==> src/rtl/game_controller_if.sv <==
// Signal bundle between the game controller and the ball/paddle/score logic.
// The master side is the controller; the slave side is the rest of the game.
interface game_controller_if;
    logic       frame_tick;
    logic       start;
    logic [9:0] ball_x;
    logic [7:0] ball_size;
    logic       ball_dir_x;
    logic       objects_reset;
    logic       play_enable;
    logic [3:0] score_left;
    logic [3:0] score_right;
    logic       serve_dir;
    logic [1:0] speed_level;
    logic [1:0] winner;
    logic [2:0] state;

    modport master (
        input  frame_tick, start, ball_x, ball_size, ball_dir_x,
        output objects_reset, play_enable, score_left, score_right,
               serve_dir, speed_level, winner, state
    );

    modport slave (
        output frame_tick, start, ball_x, ball_size, ball_dir_x,
        input  objects_reset, play_enable, score_left, score_right,
               serve_dir, speed_level, winner, state
    );
endinterface

==> src/rtl/game_controller.sv <==
// Pong-style match sequencer: serve countdown, miss detection, scoring,
// point freeze and game-over handling. Every output is a register bit.
module game_controller #(
    parameter int SCREEN_X    = 640,
    parameter int MAX_SCORE   = 7,
    parameter int SERVE_DELAY = 60,
    parameter int POINT_DELAY = 30
) (
    input logic               clock,
    input logic               reset,
    game_controller_if.master bus
);

    typedef enum logic [2:0] {
        IDLE      = 3'd0,
        SERVE     = 3'd1,
        PLAY      = 3'd2,
        POINT     = 3'd3,
        GAME_OVER = 3'd4
    } state_t;

    localparam logic [10:0] SCREEN_X_W = 11'(SCREEN_X);
    localparam logic [3:0]  MAX_W      = 4'(MAX_SCORE);
    localparam logic [7:0]  SERVE_LAST = 8'(SERVE_DELAY - 1);
    localparam logic [7:0]  POINT_LAST = 8'(POINT_DELAY - 1);

    state_t      state_q, state_d;
    logic [7:0]  frame_cnt_q, frame_cnt_d;
    logic [3:0]  score_left_q, score_left_d;
    logic [3:0]  score_right_q, score_right_d;
    logic [1:0]  winner_q, winner_d;
    logic        serve_dir_q, serve_dir_d;
    logic [3:0]  rally_cnt_q, rally_cnt_d;
    logic        start_q, start_d;
    logic        dir_q, dir_d;
    logic        objects_reset_q, objects_reset_d;
    logic        play_enable_q, play_enable_d;

    logic        start_edge;
    logic        dir_toggle;
    logic [10:0] ball_right;

    always_comb begin
        state_d       = state_q;
        frame_cnt_d   = frame_cnt_q;
        score_left_d  = score_left_q;
        score_right_d = score_right_q;
        winner_d      = winner_q;
        serve_dir_d   = serve_dir_q;
        rally_cnt_d   = rally_cnt_q;
        start_d       = bus.start;
        dir_d         = bus.ball_dir_x;

        start_edge = bus.start & ~start_q;
        dir_toggle = bus.ball_dir_x ^ dir_q;
        ball_right = {1'b0, bus.ball_x} + {3'b000, bus.ball_size};

        case (state_q)
            IDLE, GAME_OVER: begin
                if (start_edge) begin
                    state_d       = SERVE;
                    score_left_d  = 4'd0;
                    score_right_d = 4'd0;
                    winner_d      = 2'b00;
                    frame_cnt_d   = 8'd0;
                    rally_cnt_d   = 4'd0;
                end
            end
            SERVE: begin
                if (bus.frame_tick) begin
                    if (frame_cnt_q == SERVE_LAST) begin
                        state_d     = PLAY;
                        frame_cnt_d = 8'd0;
                    end else begin
                        frame_cnt_d = frame_cnt_q + 8'd1;
                    end
                end
            end
            PLAY: begin
                if (dir_toggle && rally_cnt_q != 4'd15) begin
                    rally_cnt_d = rally_cnt_q + 4'd1;
                end
                // Left-edge miss is checked first so it wins a simultaneous right miss.
                if (bus.frame_tick) begin
                    if (bus.ball_x == 10'd0) begin
                        score_right_d = score_right_q + 4'd1;
                        serve_dir_d   = 1'b0;
                        state_d       = POINT;
                        frame_cnt_d   = 8'd0;
                    end else if (ball_right >= SCREEN_X_W) begin
                        score_left_d = score_left_q + 4'd1;
                        serve_dir_d  = 1'b1;
                        state_d      = POINT;
                        frame_cnt_d  = 8'd0;
                    end
                end
            end
            POINT: begin
                if (bus.frame_tick) begin
                    if (frame_cnt_q == POINT_LAST) begin
                        frame_cnt_d = 8'd0;
                        if (score_left_q == MAX_W || score_right_q == MAX_W) begin
                            state_d  = GAME_OVER;
                            winner_d = (score_left_q == MAX_W) ? 2'b01 : 2'b10;
                        end else begin
                            state_d     = SERVE;
                            rally_cnt_d = 4'd0;
                        end
                    end else begin
                        frame_cnt_d = frame_cnt_q + 8'd1;
                    end
                end
            end
            default: begin
                state_d = IDLE;
            end
        endcase

        objects_reset_d = !(state_d == IDLE || state_d == SERVE);
        play_enable_d   = (state_d == PLAY);
    end

    always_ff @(posedge clock or negedge reset) begin
        if (!reset) begin
            state_q         <= IDLE;
            frame_cnt_q     <= 8'd0;
            score_left_q    <= 4'd0;
            score_right_q   <= 4'd0;
            winner_q        <= 2'b00;
            serve_dir_q     <= 1'b0;
            rally_cnt_q     <= 4'd0;
            start_q         <= 1'b0;
            dir_q           <= 1'b0;
            objects_reset_q <= 1'b0;
            play_enable_q   <= 1'b0;
        end else begin
            state_q         <= state_d;
            frame_cnt_q     <= frame_cnt_d;
            score_left_q    <= score_left_d;
            score_right_q   <= score_right_d;
            winner_q        <= winner_d;
            serve_dir_q     <= serve_dir_d;
            rally_cnt_q     <= rally_cnt_d;
            start_q         <= start_d;
            dir_q           <= dir_d;
            objects_reset_q <= objects_reset_d;
            play_enable_q   <= play_enable_d;
        end
    end

    assign bus.state         = state_q;
    assign bus.objects_reset = objects_reset_q;
    assign bus.play_enable   = play_enable_q;
    assign bus.score_left    = score_left_q;
    assign bus.score_right   = score_right_q;
    assign bus.serve_dir     = serve_dir_q;
    assign bus.speed_level   = rally_cnt_q[3:2];
    assign bus.winner        = winner_q;

endmodule

==> src/flat_wrapper.sv <==
// flat-port wrapper written by rule: the top's interface ports become plain ports
module game_controller_flat 
#(
    parameter int SCREEN_X    = 640,
    parameter int MAX_SCORE   = 7,
    parameter int SERVE_DELAY = 60,
    parameter int POINT_DELAY = 30
)
  (clock, reset, bus_frame_tick, bus_start, bus_ball_x, bus_ball_size, bus_ball_dir_x, bus_objects_reset, bus_play_enable, bus_score_left, bus_score_right, bus_serve_dir, bus_speed_level, bus_winner, bus_state);
  game_controller_if bus_i ();
  input logic clock;
  input logic reset;
  input wire logic [$bits(bus_i.frame_tick)-1:0] bus_frame_tick;
  input wire logic [$bits(bus_i.start)-1:0] bus_start;
  input wire logic [$bits(bus_i.ball_x)-1:0] bus_ball_x;
  input wire logic [$bits(bus_i.ball_size)-1:0] bus_ball_size;
  input wire logic [$bits(bus_i.ball_dir_x)-1:0] bus_ball_dir_x;
  output wire logic [$bits(bus_i.objects_reset)-1:0] bus_objects_reset;
  output wire logic [$bits(bus_i.play_enable)-1:0] bus_play_enable;
  output wire logic [$bits(bus_i.score_left)-1:0] bus_score_left;
  output wire logic [$bits(bus_i.score_right)-1:0] bus_score_right;
  output wire logic [$bits(bus_i.serve_dir)-1:0] bus_serve_dir;
  output wire logic [$bits(bus_i.speed_level)-1:0] bus_speed_level;
  output wire logic [$bits(bus_i.winner)-1:0] bus_winner;
  output wire logic [$bits(bus_i.state)-1:0] bus_state;
  assign bus_i.frame_tick = bus_frame_tick;
  assign bus_i.start = bus_start;
  assign bus_i.ball_x = bus_ball_x;
  assign bus_i.ball_size = bus_ball_size;
  assign bus_i.ball_dir_x = bus_ball_dir_x;
  assign bus_objects_reset = bus_i.objects_reset;
  assign bus_play_enable = bus_i.play_enable;
  assign bus_score_left = bus_i.score_left;
  assign bus_score_right = bus_i.score_right;
  assign bus_serve_dir = bus_i.serve_dir;
  assign bus_speed_level = bus_i.speed_level;
  assign bus_winner = bus_i.winner;
  assign bus_state = bus_i.state;
  game_controller #(.SCREEN_X(SCREEN_X), .MAX_SCORE(MAX_SCORE), .SERVE_DELAY(SERVE_DELAY), .POINT_DELAY(POINT_DELAY)) u_core (.clock(clock), .reset(reset), .bus(bus_i));
endmodule
==> config.mk <==
export PLATFORM = asap7
export DESIGN_NAME = game_controller_flat
export DESIGN_NICKNAME = d
export VERILOG_FILES = /design/src/rtl/game_controller_if.sv /design/src/rtl/game_controller.sv /design/src/flat_wrapper.sv
export SDC_FILE = /design/constraint.sdc
export NUM_CORES = 1
export LEC_CHECK = 0
export BUFFER_PORTS_ARGS = -buffer_cell BUFx4_ASAP7_75t_R
export CAP_MARGIN = 20
export CORE_MARGIN = 1
export CORE_UTILIZATION = 45
export CORNER = TC
export CTS_BUF_LIST = BUFx4_ASAP7_75t_R BUFx8_ASAP7_75t_R
export DETAILED_ROUTE_END_ITERATION = 8
export PLACE_DENSITY = 0.68
export SETUP_SLACK_MARGIN = 30.0
export SYNTH_ARGS = -nofsm -noshare
export SYNTH_HDL_FRONTEND = slang
export SYNTH_SLANG_ARGS = --single-unit
==> constraint.sdc <==
# times in ps, capacitances in fF
create_clock -name clock -period 450 [get_ports clock]
set_input_delay 112.5 -clock clock [delete_from_list [all_inputs] [get_ports clock]]
set_output_delay 112.5 -clock clock [all_outputs]
set_load 1 [all_outputs]
## Yosys cells after proc, flatten, opt, wreduce, memory -nomap -nowiden

Cells that the tools add are included.

- Bits in writable memories: 0
- ROM bits: 0
- Input port bits: 23
- Logic and storage cells: 102
- Output and inout port bits: 18
- Bits in latches: 0
- Bits in registers: 30
- Memories kept: 0

- Multiply operators: 0
- Add/sub/neg operators: 5
- Shifts and indexed selects: 0
- Eq/ne operators: 23
- Mux-type cells: 40
- Order comparisons: 1
- Div/mod/pow operators: 0
- Bitwise gates (word level): 3
- Reduce and logical (&&, ||, !) cells: 19

Operators by type and width:

| operator | count |
|---|---|
| 8-bit two-way mux | 8 |
| 4-bit two-way mux | 10 |
| 8-bit one-hot mux with 4 select lines | 1 |
| 3-bit two-way mux | 9 |
| 4-bit one-hot mux with 2 select lines | 2 |
| 4-bit by 1-bit adder with 4-bit output (second input constant) | 3 |
| 2-bit by 1-bit inequality test with 1-bit output (second input constant) | 6 |
| 3-bit one-hot mux with 4 select lines | 1 |
| 4-bit one-hot mux with 3 select lines | 1 |
| 6-bit AND reduction | 2 |
| 10-bit by 8-bit adder with 11-bit output | 1 |
| 11-bit by 10-bit greater-or-equal comparator with 1-bit output (second input constant) | 1 |
| 10-bit logical NOT | 1 |
| 2-bit two-way mux | 5 |
| 2-bit inequality test (second input constant) | 5 |
| 5-bit AND reduction | 2 |
| 3-bit by 2-bit equality test with 1-bit output (second input constant) | 3 |
| 8-bit by 1-bit adder with 8-bit output (second input constant) | 1 |
| 4-bit by 3-bit equality test with 1-bit output (second input constant) | 2 |
| 8-bit by 5-bit equality test with 1-bit output (second input constant) | 1 |
| 8-bit by 6-bit equality test with 1-bit output (second input constant) | 1 |
| 3-bit by 1-bit equality test with 1-bit output (second input constant) | 2 |
| 3-bit logical NOT | 2 |
| 2-bit nonzero test | 3 |
| other kinds (16) | 18 |

## Logic depth before layout (Yosys ltp)

Gate-level depths: netlist of run 1.

- Word-level depth: 9
- Mapped depth: 9
- Mapped depth without buffers: 8

## Worst setup path after synthesis of run 1

No wires, ideal clock.

- Path kind: input-to-reg
- Start point: in bus_ball_size[6]
- End point: reg u_core.play_enable_q, in the netlist u_core.bus.play_enable
- Path slack: 87.6 ps
- Library setup time: 22.1 ps
- Stages: 8
- Path buffers: 0
- Data arrival time: 340.3 ps
- Data required time: 427.9 ps
- Cell sequence: XOR2x1 > AND5x1 > AOI211x1 > XNOR2x1 > AO21x1 > OA211x2 > INVx4 > AND4x2

- Cells in the longest elaborated chain, start to end: 7

Ends and longest elaborated chain:

| element | line | text |
|---|---|---|
| from (decl) | flat_wrapper.sv:16 | `input wire logic [$bits(bus_i.ball_size)-1:0] bus_ball_size;` |
| 10-bit by 8-bit adder with 11-bit output | game_controller.sv:56 | `ball_right = {1'b0, bus.ball_x} + {3'b000, bus.ball_size};` |
| 11-bit by 10-bit greater-or-equal comparator with 1-bit output | game_controller.sv:90 | `end else if (ball_right >= SCREEN_X_W) begin` |
| 3-bit two-way mux | game_controller.sv:90 |  |
| 3-bit two-way mux | game_controller.sv:85 | `if (bus.ball_x == 10'd0) begin` |
| 3-bit two-way mux | game_controller.sv:84 | `if (bus.frame_tick) begin` |
| 3-bit one-hot mux with 4 select lines | game_controller.sv:58 | `case (state_q)` |
| 3-bit by 2-bit equality test with 1-bit output | game_controller.sv:120 | `play_enable_d = (state_d == PLAY);` |
| net u_core.play_enable_d | game_controller.sv:37 | `logic play_enable_q, play_enable_d;` |
| to (signal assigned) | game_controller.sv:147 | `play_enable_q <= play_enable_d;` |
| to (decl) | game_controller.sv:37 |  |

The timed path passes the listed nets, and every way through them passes these cells.
A chain may end at the register's enable or synchronous reset.

## Worst setup path after layout of run 1

- Start point: in bus_ball_size[6]
- End point: reg u_core.frame_cnt_q[5]

- Cells in the longest elaborated chain, start to end: 4

Ends and longest elaborated chain:

| element | line | text |
|---|---|---|
| 10-bit by 8-bit adder with 11-bit output | game_controller.sv:56 |  |
| 11-bit by 10-bit greater-or-equal comparator with 1-bit output | game_controller.sv:90 |  |
| 3-bit by 1-bit inequality test with 1-bit output (no source line) | n/a |  |
| 6-bit AND reduction (no source line) | n/a |  |
| to (signal assigned) | game_controller.sv:138 | `frame_cnt_q <= frame_cnt_d;` |
| to (decl) | game_controller.sv:28 | `logic [7:0] frame_cnt_q, frame_cnt_d;` |

No other way between the ends.

==> impl_metrics.ini, run 1 <==
[final_layout]
areaGrowthSynthToFinish_pct = 24.29
finalNonFillerCells = 367
final_cell_area_sq_um = 38.35
nFillCells = 398
utilization_pct = 57.68
num_antenna_cells = 0
drive_gt1_share_pct = 33.22
nNetsFinal = 329

[placed_design]
hpwlAfterDp_um = 457.4
postPlaceCellArea_sq_um = 37.51
numPortBuffers = 40
gp_congestion = 0.5359
dp_cells = 359

[route]
via_count = 2329
viasPerCell = 6.346
dr.pass1.iters = 2
first_iter_violations = 69
routed_wl_um = 571
antenna_left = 0
drc_errors = 0
wl_per_cell_um = 1.556

[sta]
max_freq_mhz = 2882
min_period_ps = 347.0
hold_violations = 0
slew-limit-headroom_pct = 73.69
tightest_slew_ps = 84.19
tns_ps = 0
setup_viol = 0
rsz0062_at_grt = no
skew_ps = 3.703
fin_crit_sh_pct = 77.11
slew_violations = 0

[die]
die-area_sq_um = 105.7
die_w_um = 10.28
rows = 30
pin_count = 41
initial_utilization_pct = 46.40
die_y_um = 10.28
coreArea_sq_um = 66.48

[grt]
grt_max_degree = 31
grt_pass1_vias = 2235
grt_usage_pct = 6.854
overflow = 0
grt_first_pass_wirelength_um = 974

[flow_run]
cap_viol_max_count = 0

[synthesis]
syn_inst = 235
yosysSeqAreaShare_pct = 36.86
synth_area_sq_um = 30.85
ys_ff_latch = 30
synthDistinctLibCells = 39
synth_area_per_cell_sq_um = 0.1313
yosysWarnings = 1

[clock_tree]
cts_tree = done
hold_buffers = 0
htree_levels = 2
clkSinkCount = 30
clkLatencyLatePin_ps = 55
cts_setup_buffers = 0
clockBufferDepth = 2
cts_made_buffers = 5
cts_resized = 0
clockRootBuffer = BUFx4
clkTransAtPathRegs_ps = 21

[worst_hold_path]
hold_start = u_core.bus.winner[1]
holdCritPathClass = reg2reg
hold_depth = 1
min_to = u_core.bus.winner[1]

[critical_path]
reg2reg_from = u_core.frame_cnt_q[3]
crit_path_start_kind = input pin
worstPathRequired_ps = 487
arrival_ps = 384
cp_max_fo = 14
cp-end-kind = register
crit_type = in2reg
r2r_cells = 8
reg2reg_to = u_core.rally_cnt_q[3]
r2r_slack_ps = 128

[power_and_ir_drop]
ir_drop_mv = 1.433
power_density_mw_per_mm2 = 6138
p_leak_nw = 30.81

[outcome]
run_status = complete, no violations
[sequential cells by signal (all words and copies together) (netlist names), 2 cells and up]
register / count
u_core.bus.winner: 2
u_core.bus.state: 3
u_core.rally_cnt_q: 4
u_core.bus.score_right: 4
u_core.frame_cnt_q: 8
u_core.bus.score_left: 4
[power by group]
part / total (mW) / leakage, nW / internal, mW / switching [mW]
Clock: 0.0577 / 0.989 / 0.0290 / 0.0286
Combinational: 0.0894 / 25.2 / 0.0456 / 0.0438
Sequential: 0.0883 / 4.60 / 0.0709 / 0.0174
Total: 0.235 / 30.8 / 0.146 / 0.0898
[metal layers]
metal | GRT usage [%] | vias up | wire, um
M1 | - | 924 | -
M2 | 15.18 | 1263 | 228
M3 | 13.43 | 119 | 269
M4 | 2.507 | 23 | 52
M5 | 2.414 | 0 | 20
M6 | 0 | 0 | 0
M7 | 0 | - | 0
[cell usage in the layout (no fill, tap or decap), types with 9 or more instances in the layout]
cell	n
BUFx4	45
OA21x2	13
INVx1	28
AO21x1	24
DFFASRHQNx1	30
NAND2x1	15
AND4x1	9
TIEHIx1	30
OR2x2	9
AND3x1	13
OR3x1	13
NOR2x1	12
[worst max-delay path, stage by stage]
cell,delay [ps]
BUFx4,23
XOR2x1,26
AND5x1,42
AOI211x1,23
XNOR2x1,22
OA21x2,25
OA31x2,53
AND4x1,39
AO21x2,17
[metrics by stage]
stage | worst slack (ps) | power (mW) | hold slack, ps
2_1_floorplan | 87.57 | 0.1613 | 54.76
3_3_place_gp | 49.68 | 0.1783 | 56.83
3_5_place_dp | 48.06 | 0.1794 | 58.05
4_1_cts | 104.9 | 0.2364 | 57.52
5_1_grt | 95.77 | 0.2445 | 58.32
6_report | 103.0 | 0.2353 | 56.65
[area by class of cell]
type | instances | area (sq um) | share of cell area, %
multi-input cells | 168 | 17.54 | 45.74
tie cells | 30 | 1.312 | 3.422
clock buffers | 6 | 0.6853 | 1.787
clock inverters | 2 | 0.1458 | 0.3802
well taps | 60 | 1.750 | 4.563
repair buffers | 41 | 4.170 | 10.87
inverters | 30 | 1.371 | 3.574
flip-flops and latches | 30 | 11.37 | 29.66
[synthesized netlist by cell type]
master / instances / area, sq um
DFFASRHQNx1: 30 / 11.37
INVx1: 28 / 1.225
AO21x1: 24 / 2.100
NAND2x1: 15 / 1.312
AND3x1: 13 / 1.137
OA21x2: 13 / 1.327
OR3x1: 13 / 1.137
NOR2x1: 12 / 1.050
AND4x1: 9 / 0.9185
OR2x2: 9 / 0.7873
AND2x2: 8 / 0.6998
OAI21x1: 8 / 0.9331
AOI21x1: 5 / 0.5832
OA211x2: 5 / 0.5832
BUFx2: 4 / 0.2916
XOR2x1: 4 / 0.6998
AO21x2: 3 / 0.3062
OAI22x1: 3 / 0.4374
OR4x1: 3 / 0.3062
AND4x2: 2 / 0.2333
AND5x1: 2 / 0.2333
AO32x1: 2 / 0.2333
MAJx2: 2 / 0.2624
XNOR2x2: 2 / 0.3208
XOR2x2: 2 / 0.3208
AND2x4: 1 / 0.1458
AO22x1: 1 / 0.1312
AO31x2: 1 / 0.2333
AOI211x1: 1 / 0.1750
BUFx3: 1 / 0.08748
BUFx6f: 1 / 0.1458
INVx2: 1 / 0.05832
INVx4: 1 / 0.08748
NAND3x1: 1 / 0.1604
OA221x2: 1 / 0.2333
OA22x2: 1 / 0.1458
OA31x2: 1 / 0.2187
TIEHIx1: 1 / 0.04374
XNOR2x1: 1 / 0.1750
[worst max-delay path by stage]
stage / start / to / slack [ps] / cells past startpoint
floorplan: bus_ball_size[6] / u_core.bus.play_enable / 88 / 8
global placement: bus_ball_x[4] / u_core.bus.play_enable / 50 / 9
detailed placement: bus_ball_size[6] / u_core.bus.play_enable / 48 / 9
CTS: bus_ball_size[6] / u_core.frame_cnt_q[5] / 105 / 9
global route: bus_ball_x[6] / u_core.frame_cnt_q[5] / 96 / 9
finish: bus_ball_size[6] / u_core.frame_cnt_q[5] / 103 / 9
[kinds of logic after synthesis]
kind of cell / synth area share (%)
AO/OA/AOI/OAI: 24.76
XOR/XNOR: 4.915
adder cells (fa/ha/maj): 0.8507
buffers and inverters: 6.144
flip-flops: 36.86
other: 0.1418
AND/OR/NAND/NOR: 26.32
Note: power is estimated with default switching activity, not from simulation.
==> inputs of run 2 (changes only) <==
- PLACE_DENSITY: 0.68 -> 0.7
- clock period: 450 -> 280 ps (I/O delays scaled with it)
==> impl_metrics.ini, run 2 (same netlist as run 1, synthesis figures left out) <==
[critical_path]
cp-endpoint = u_core.rally_cnt_q[3]
critPathBufInv = 1
critPathSlowestCell = DFFASRHQNx1
path_cells = INVx1 > AND4x1 > AND5x1 > AND2x2 > OAI21x1 > OR3x1 > AO21x1 > AO32x1
r2r_cells = 8
worstPathRequired_ps = 330
arrival_ps = 343
path_delay_family = simple AND/OR/NAND/NOR gates
cp.depth = 8
startpoint = u_core.frame_cnt_q[3]
reg2reg_to = u_core.rally_cnt_q[3]
cp-end-kind = register
r2r_slack_ps = -13
cp_max_fo = 4
crit_path_start_kind = register
cpPeakStageDelay_ps = 62
reg2reg_from = u_core.frame_cnt_q[3]
crit_type = reg2reg

[clock_tree]
clkSinkCount = 30
clockBufferDepth = 2
cts_tree = done
htree_levels = 2
hold_buffers = 0
cts_made_buffers = 5
clockRootBuffer = BUFx4
clkLatencyLatePin_ps = 55
clkTransAtPathRegs_ps = 22

[die]
rows = 30
initial_utilization_pct = 46.40
coreArea_sq_um = 66.48
die_y_um = 10.28
die_w_um = 10.28
die-area_sq_um = 105.7
pin_count = 41

[placed_design]
hpwlAfterDp_um = 470.7
numPortBuffers = 40
postPlaceCellArea_sq_um = 41.14
dp_cells = 399
place_ws_ps = -78.43
gp_congestion = 0.5382

[final_layout]
nFillCells = 361
mostFrequentLayoutCell = BUFx3
top_register = u_core.frame_cnt_q
nNetsFinal = 392
largest_register_ffs = 8
num_antenna_cells = 0
mostFrequentLayoutCells = BUFx3 (60), DFFASRHQNx1 (30), TIEHIx1 (30), BUFx4 (28), AO21x1 (24)
finalNonFillerCells = 430
areaGrowthSynthToFinish_pct = 47.45
final_cell_area_sq_um = 45.49
drive_gt1_share_pct = 47.57

[route]
drt-m2-wl_um = 238
routed_wl_um = 617
drc_errors = 0
viasPerCell = 6.081
via_count = 2615
first_iter_violations = 35
wl_per_cell_um = 1.435
wl_m3_um = 313
antenna_left = 0
dr.pass1.iters = 3
wl_m4_um = 48

[grt]
grt_usage_pct = 7.113
overflow = 0
grt_max_degree = 31
grt_pass1_vias = 2368
grt_first_pass_wirelength_um = 1012

[outcome]
run_status = finished, violations left
violations = negative setup slack

[sta]
fin_crit_sh_pct = 104.8
slew_violations = 0
worst_slack_ps = -13.42
min_period_ps = 293.4
max_freq_mhz = 3408
skew_ps = 5.053
holdWs_ps = 22.80
slew-limit-headroom_pct = 77.15
tns_ps = -46.86
tightest_slew_ps = 73.11
rsz0062_at_grt = yes
setup_viol = 9
hold_violations = 0

[power_and_ir_drop]
p_leak_nw = 44.46
ir_drop_mv = 2.915
power_density_mw_per_mm2 = 9958

[worst_hold_path]
hold_start = bus_ball_dir_x
holdCritPathClass = in2reg
hold_depth = 1

[flow_run]
cap_viol_max_count = 0
-- run 2: changes by cell type in the layout (fill, tap and decap cells not counted), moves of 2 or more --
cell     previous run  this run
INVx1              28        21
BUFx12f             0         3
BUFx3               1        60
BUFx6f              0        12
BUFx4f              0         6
NOR2x1             12        10
INVx3               0         2
INVx2               2         7
NOR2x2              0         2
BUFx4              45        28
-- run 2: through the flow --
stage / util (%) / total power [mW]
floorplan: - / 0.2604
global placement: 61.89 / 0.3252
detailed placement: 61.89 / 0.3271
CTS: 66.43 / 0.4432
global route: 68.42 / 0.4679
finish: 68.42 / 0.4530
-- run 2: worst min-delay path by stage --
| stage | endpoint | slack [ps] |
|---|---|---|
| after floorplan | u_core.bus.objects_reset | 49 |
| after global placement | u_core.bus.winner[1] | 57 |
| after detailed placement | u_core.bus.winner[1] | 58 |
| after CTS | u_core.dir_q | 22 |
| after global routing | u_core.dir_q | 21 |
| final | u_core.dir_q | 23 |
-- run 2: cell type report --
type                            instances  area (sq um)  area share, %
Multi-Input combinational cell        168         17.89          39.33
Tap cell                               60         1.750          3.846
Inverter                               30         1.502          3.301
Timing Repair Buffer                  104         10.83          23.81
Clock inverter                          2        0.1458         0.3205
Tie cell                               30         1.312          2.885
Sequential cell                        30         11.37          25.00
Clock buffer                            6        0.6853          1.506
-- run 2: layer usage --
| layer | track usage [%] | up-vias | part of all wire (%) |
|---|---|---|---|
| M1 | - | 1049 | - |
| M2 | 15.63 | 1422 | 39 |
| M3 | 14.47 | 126 | 51 |
| M4 | 2.433 | 18 | 7.8 |
| M5 | 2.103 | 0 | 2.9 |
| M6 | 0 | 0 | 0 |
| M7 | 0 | - | 0 |
-- run 2: what timing repair did --
item / in CTS / in global routing
pin swaps: 28 / 16
endpoints found under the setup margin: 28 / 33
setup buffers: 14 / 9
resized for setup: 34 / 13
-- run 2: power breakdown --
part	switching, mW	internal, mW
logic	0.0963	0.132
registers	0.0175	0.114
clock network	0.0468	0.0467
==> inputs of run 3 (changes only) <==
- clock period: 280 -> 260 ps (I/O delays scaled with it)
==> impl_metrics.ini, run 3 (same netlist as run 1, synthesis figures left out) <==
[critical_path]
cpPeakStageDelay_ps = 62
worstPathRequired_ps = 309
critPathSlowestCell = DFFASRHQNx1
cp-end-kind = register
r2r_slack_ps = -41
crit_path_start_kind = register
reg2reg_from = u_core.frame_cnt_q[3]
critPathBufInv = 1
cp_max_fo = 4
startpoint = u_core.frame_cnt_q[3]
path_delay_family = simple AND/OR/NAND/NOR gates
path_cells = INVx1 > AND4x1 > AND5x1 > AND2x2 > OAI21x1 > OR3x1 > AO21x1 > AO32x1
crit_type = reg2reg
arrival_ps = 350

[grt]
grt_usage_pct = 8.009
grt_first_pass_wirelength_um = 1134
grt_pass1_vias = 2557
grt_max_degree = 31
overflow = 0

[sta]
fin_crit_sh_pct = 115.7
max_freq_mhz = 3323
slew-limit-headroom_pct = 75.22
tightest_slew_ps = 79.30
setup_viol = 22
slew_violations = 0
worst_slack_ps = -40.94
rsz0062_at_grt = yes
holdWs_ps = 18.63
skew_ps = 4.034
min_period_ps = 300.9
hold_violations = 0

[route]
viasPerCell = 6.009
wl_per_cell_um = 1.490
via_count = 2686
dr.pass1.iters = 4
routed_wl_um = 666
drc_errors = 0
drt-m2-wl_um = 260
wl_m3_um = 342
first_iter_violations = 34
wl_m4_um = 46
antenna_left = 0

[placed_design]
dp_cells = 413
place_ws_ps = -93.46
postPlaceCellArea_sq_um = 42.43
hpwlAfterDp_um = 495.2
gp_congestion = 0.5496
numPortBuffers = 40

[die]
coreArea_sq_um = 66.48
rows = 30
initial_utilization_pct = 46.40
die_w_um = 10.28
die_y_um = 10.28
pin_count = 41
die-area_sq_um = 105.7

[outcome]
violations = negative setup slack
run_status = finished, violations left

[power_and_ir_drop]
p_sw_uw = 178.3
p_clk_share_pct = 19.8
internal_power_uw = 328.7
power_frac_seq_pct = 26.9
total_power_uw = 507.0
p_leak_nw = 49.67
power_density_mw_per_mm2 = 10550
ir_drop_mv = 2.756
comb_power_share_pct = 53.3
switching_share_pct = 35.17

[final_layout]
mostFrequentLayoutCell = BUFx3
largest_register_ffs = 8
nNetsFinal = 409
num_antenna_cells = 0
finalNonFillerCells = 447
final_cell_area_sq_um = 48.07
top_register = u_core.frame_cnt_q
areaGrowthSynthToFinish_pct = 55.81
mostFrequentLayoutCells = BUFx3 (77), DFFASRHQNx1 (30), TIEHIx1 (30), AO21x1 (24), BUFx4 (19)
drive_gt1_share_pct = 51.16

[worst_hold_path]
holdCritPathClass = in2reg
hold_start = bus_ball_dir_x

[clock_tree]
clockBufferDepth = 2
clkTransAtPathRegs_ps = 20
clockRootBuffer = BUFx4
clkSinkCount = 30
htree_levels = 2
cts_made_buffers = 5
clkLatencyLatePin_ps = 55
cts_tree = done

[flow_run]
cap_viol_max_count = 0
[run 3: cell types whose count changed in the layout (fill, tap and decap cells not counted), sizes merged]
cell,change
BUF,+16
OA31,+1
[run 3: cell type report]
cell class,instances,area (sq um)
inverter,30,1.604
tap,60,1.750
sequential,30,11.37
multi-input combinational,169,18.34
clock inverter,2,0.1458
tie,30,1.312
clock buffer,6,0.6853
fill,329,18.41
timing repair buffer,120,12.86
[run 3: final timing paths]
path                                                  to  depth (start not counted)
worst max register to register     u_core.rally_cnt_q[3]                          8
worst min register to register      u_core.bus.winner[0]                          2
worst max-delay path               u_core.rally_cnt_q[3]                          8
min in group asynchronous          u_core.frame_cnt_q[3]                          1
worst min-delay path                        u_core.dir_q                          1
max in group asynchronous       u_core.bus.score_left[1]                          1
[run 3: routing by layer]
metal	global-route usage, %	vias up	part of all wire, %
M1	-	1088	-
M2	17.13	1456	39
M3	16.78	120	51
M4	2.620	22	6.9
M5	2.336	0	2.4
M6	0	0	0
M7	0	-	0
[run 3: power groups by stage]
stage / clock network, mW / logic, mW / registers [mW]
2_1_floorplan: 0 / 0.128 / 0.152
3_3_place_gp: 0 / 0.223 / 0.141
3_5_place_dp: 0 / 0.225 / 0.141
4_1_cts: 0.103 / 0.262 / 0.136
5_1_grt: 0.106 / 0.282 / 0.137
6_report: 0.101 / 0.270 / 0.136
[run 3: repair_timing]
| action | CTS | global route |
|---|---|---|
| setup endpoints to repair | 41 | 43 |
| pin swaps | 36 | 12 |
| endpoints found under the hold margin | 0 | 0 |
| gates cloned | 1 | 0 |
| gates resized for setup | 70 | 4 |
| hold buffers | 0 | 0 |
| setup buffers | 19 | 6 |
[run 3: per-stage QoR]
step                      TNS [ps]  util (%)
after global routing        -564.2     72.30
after CTS                   -366.2     71.21
after floorplan             -816.7         -
after detailed placement     -1659     63.82
after global placement       -1574     63.82
final                       -414.6     72.30
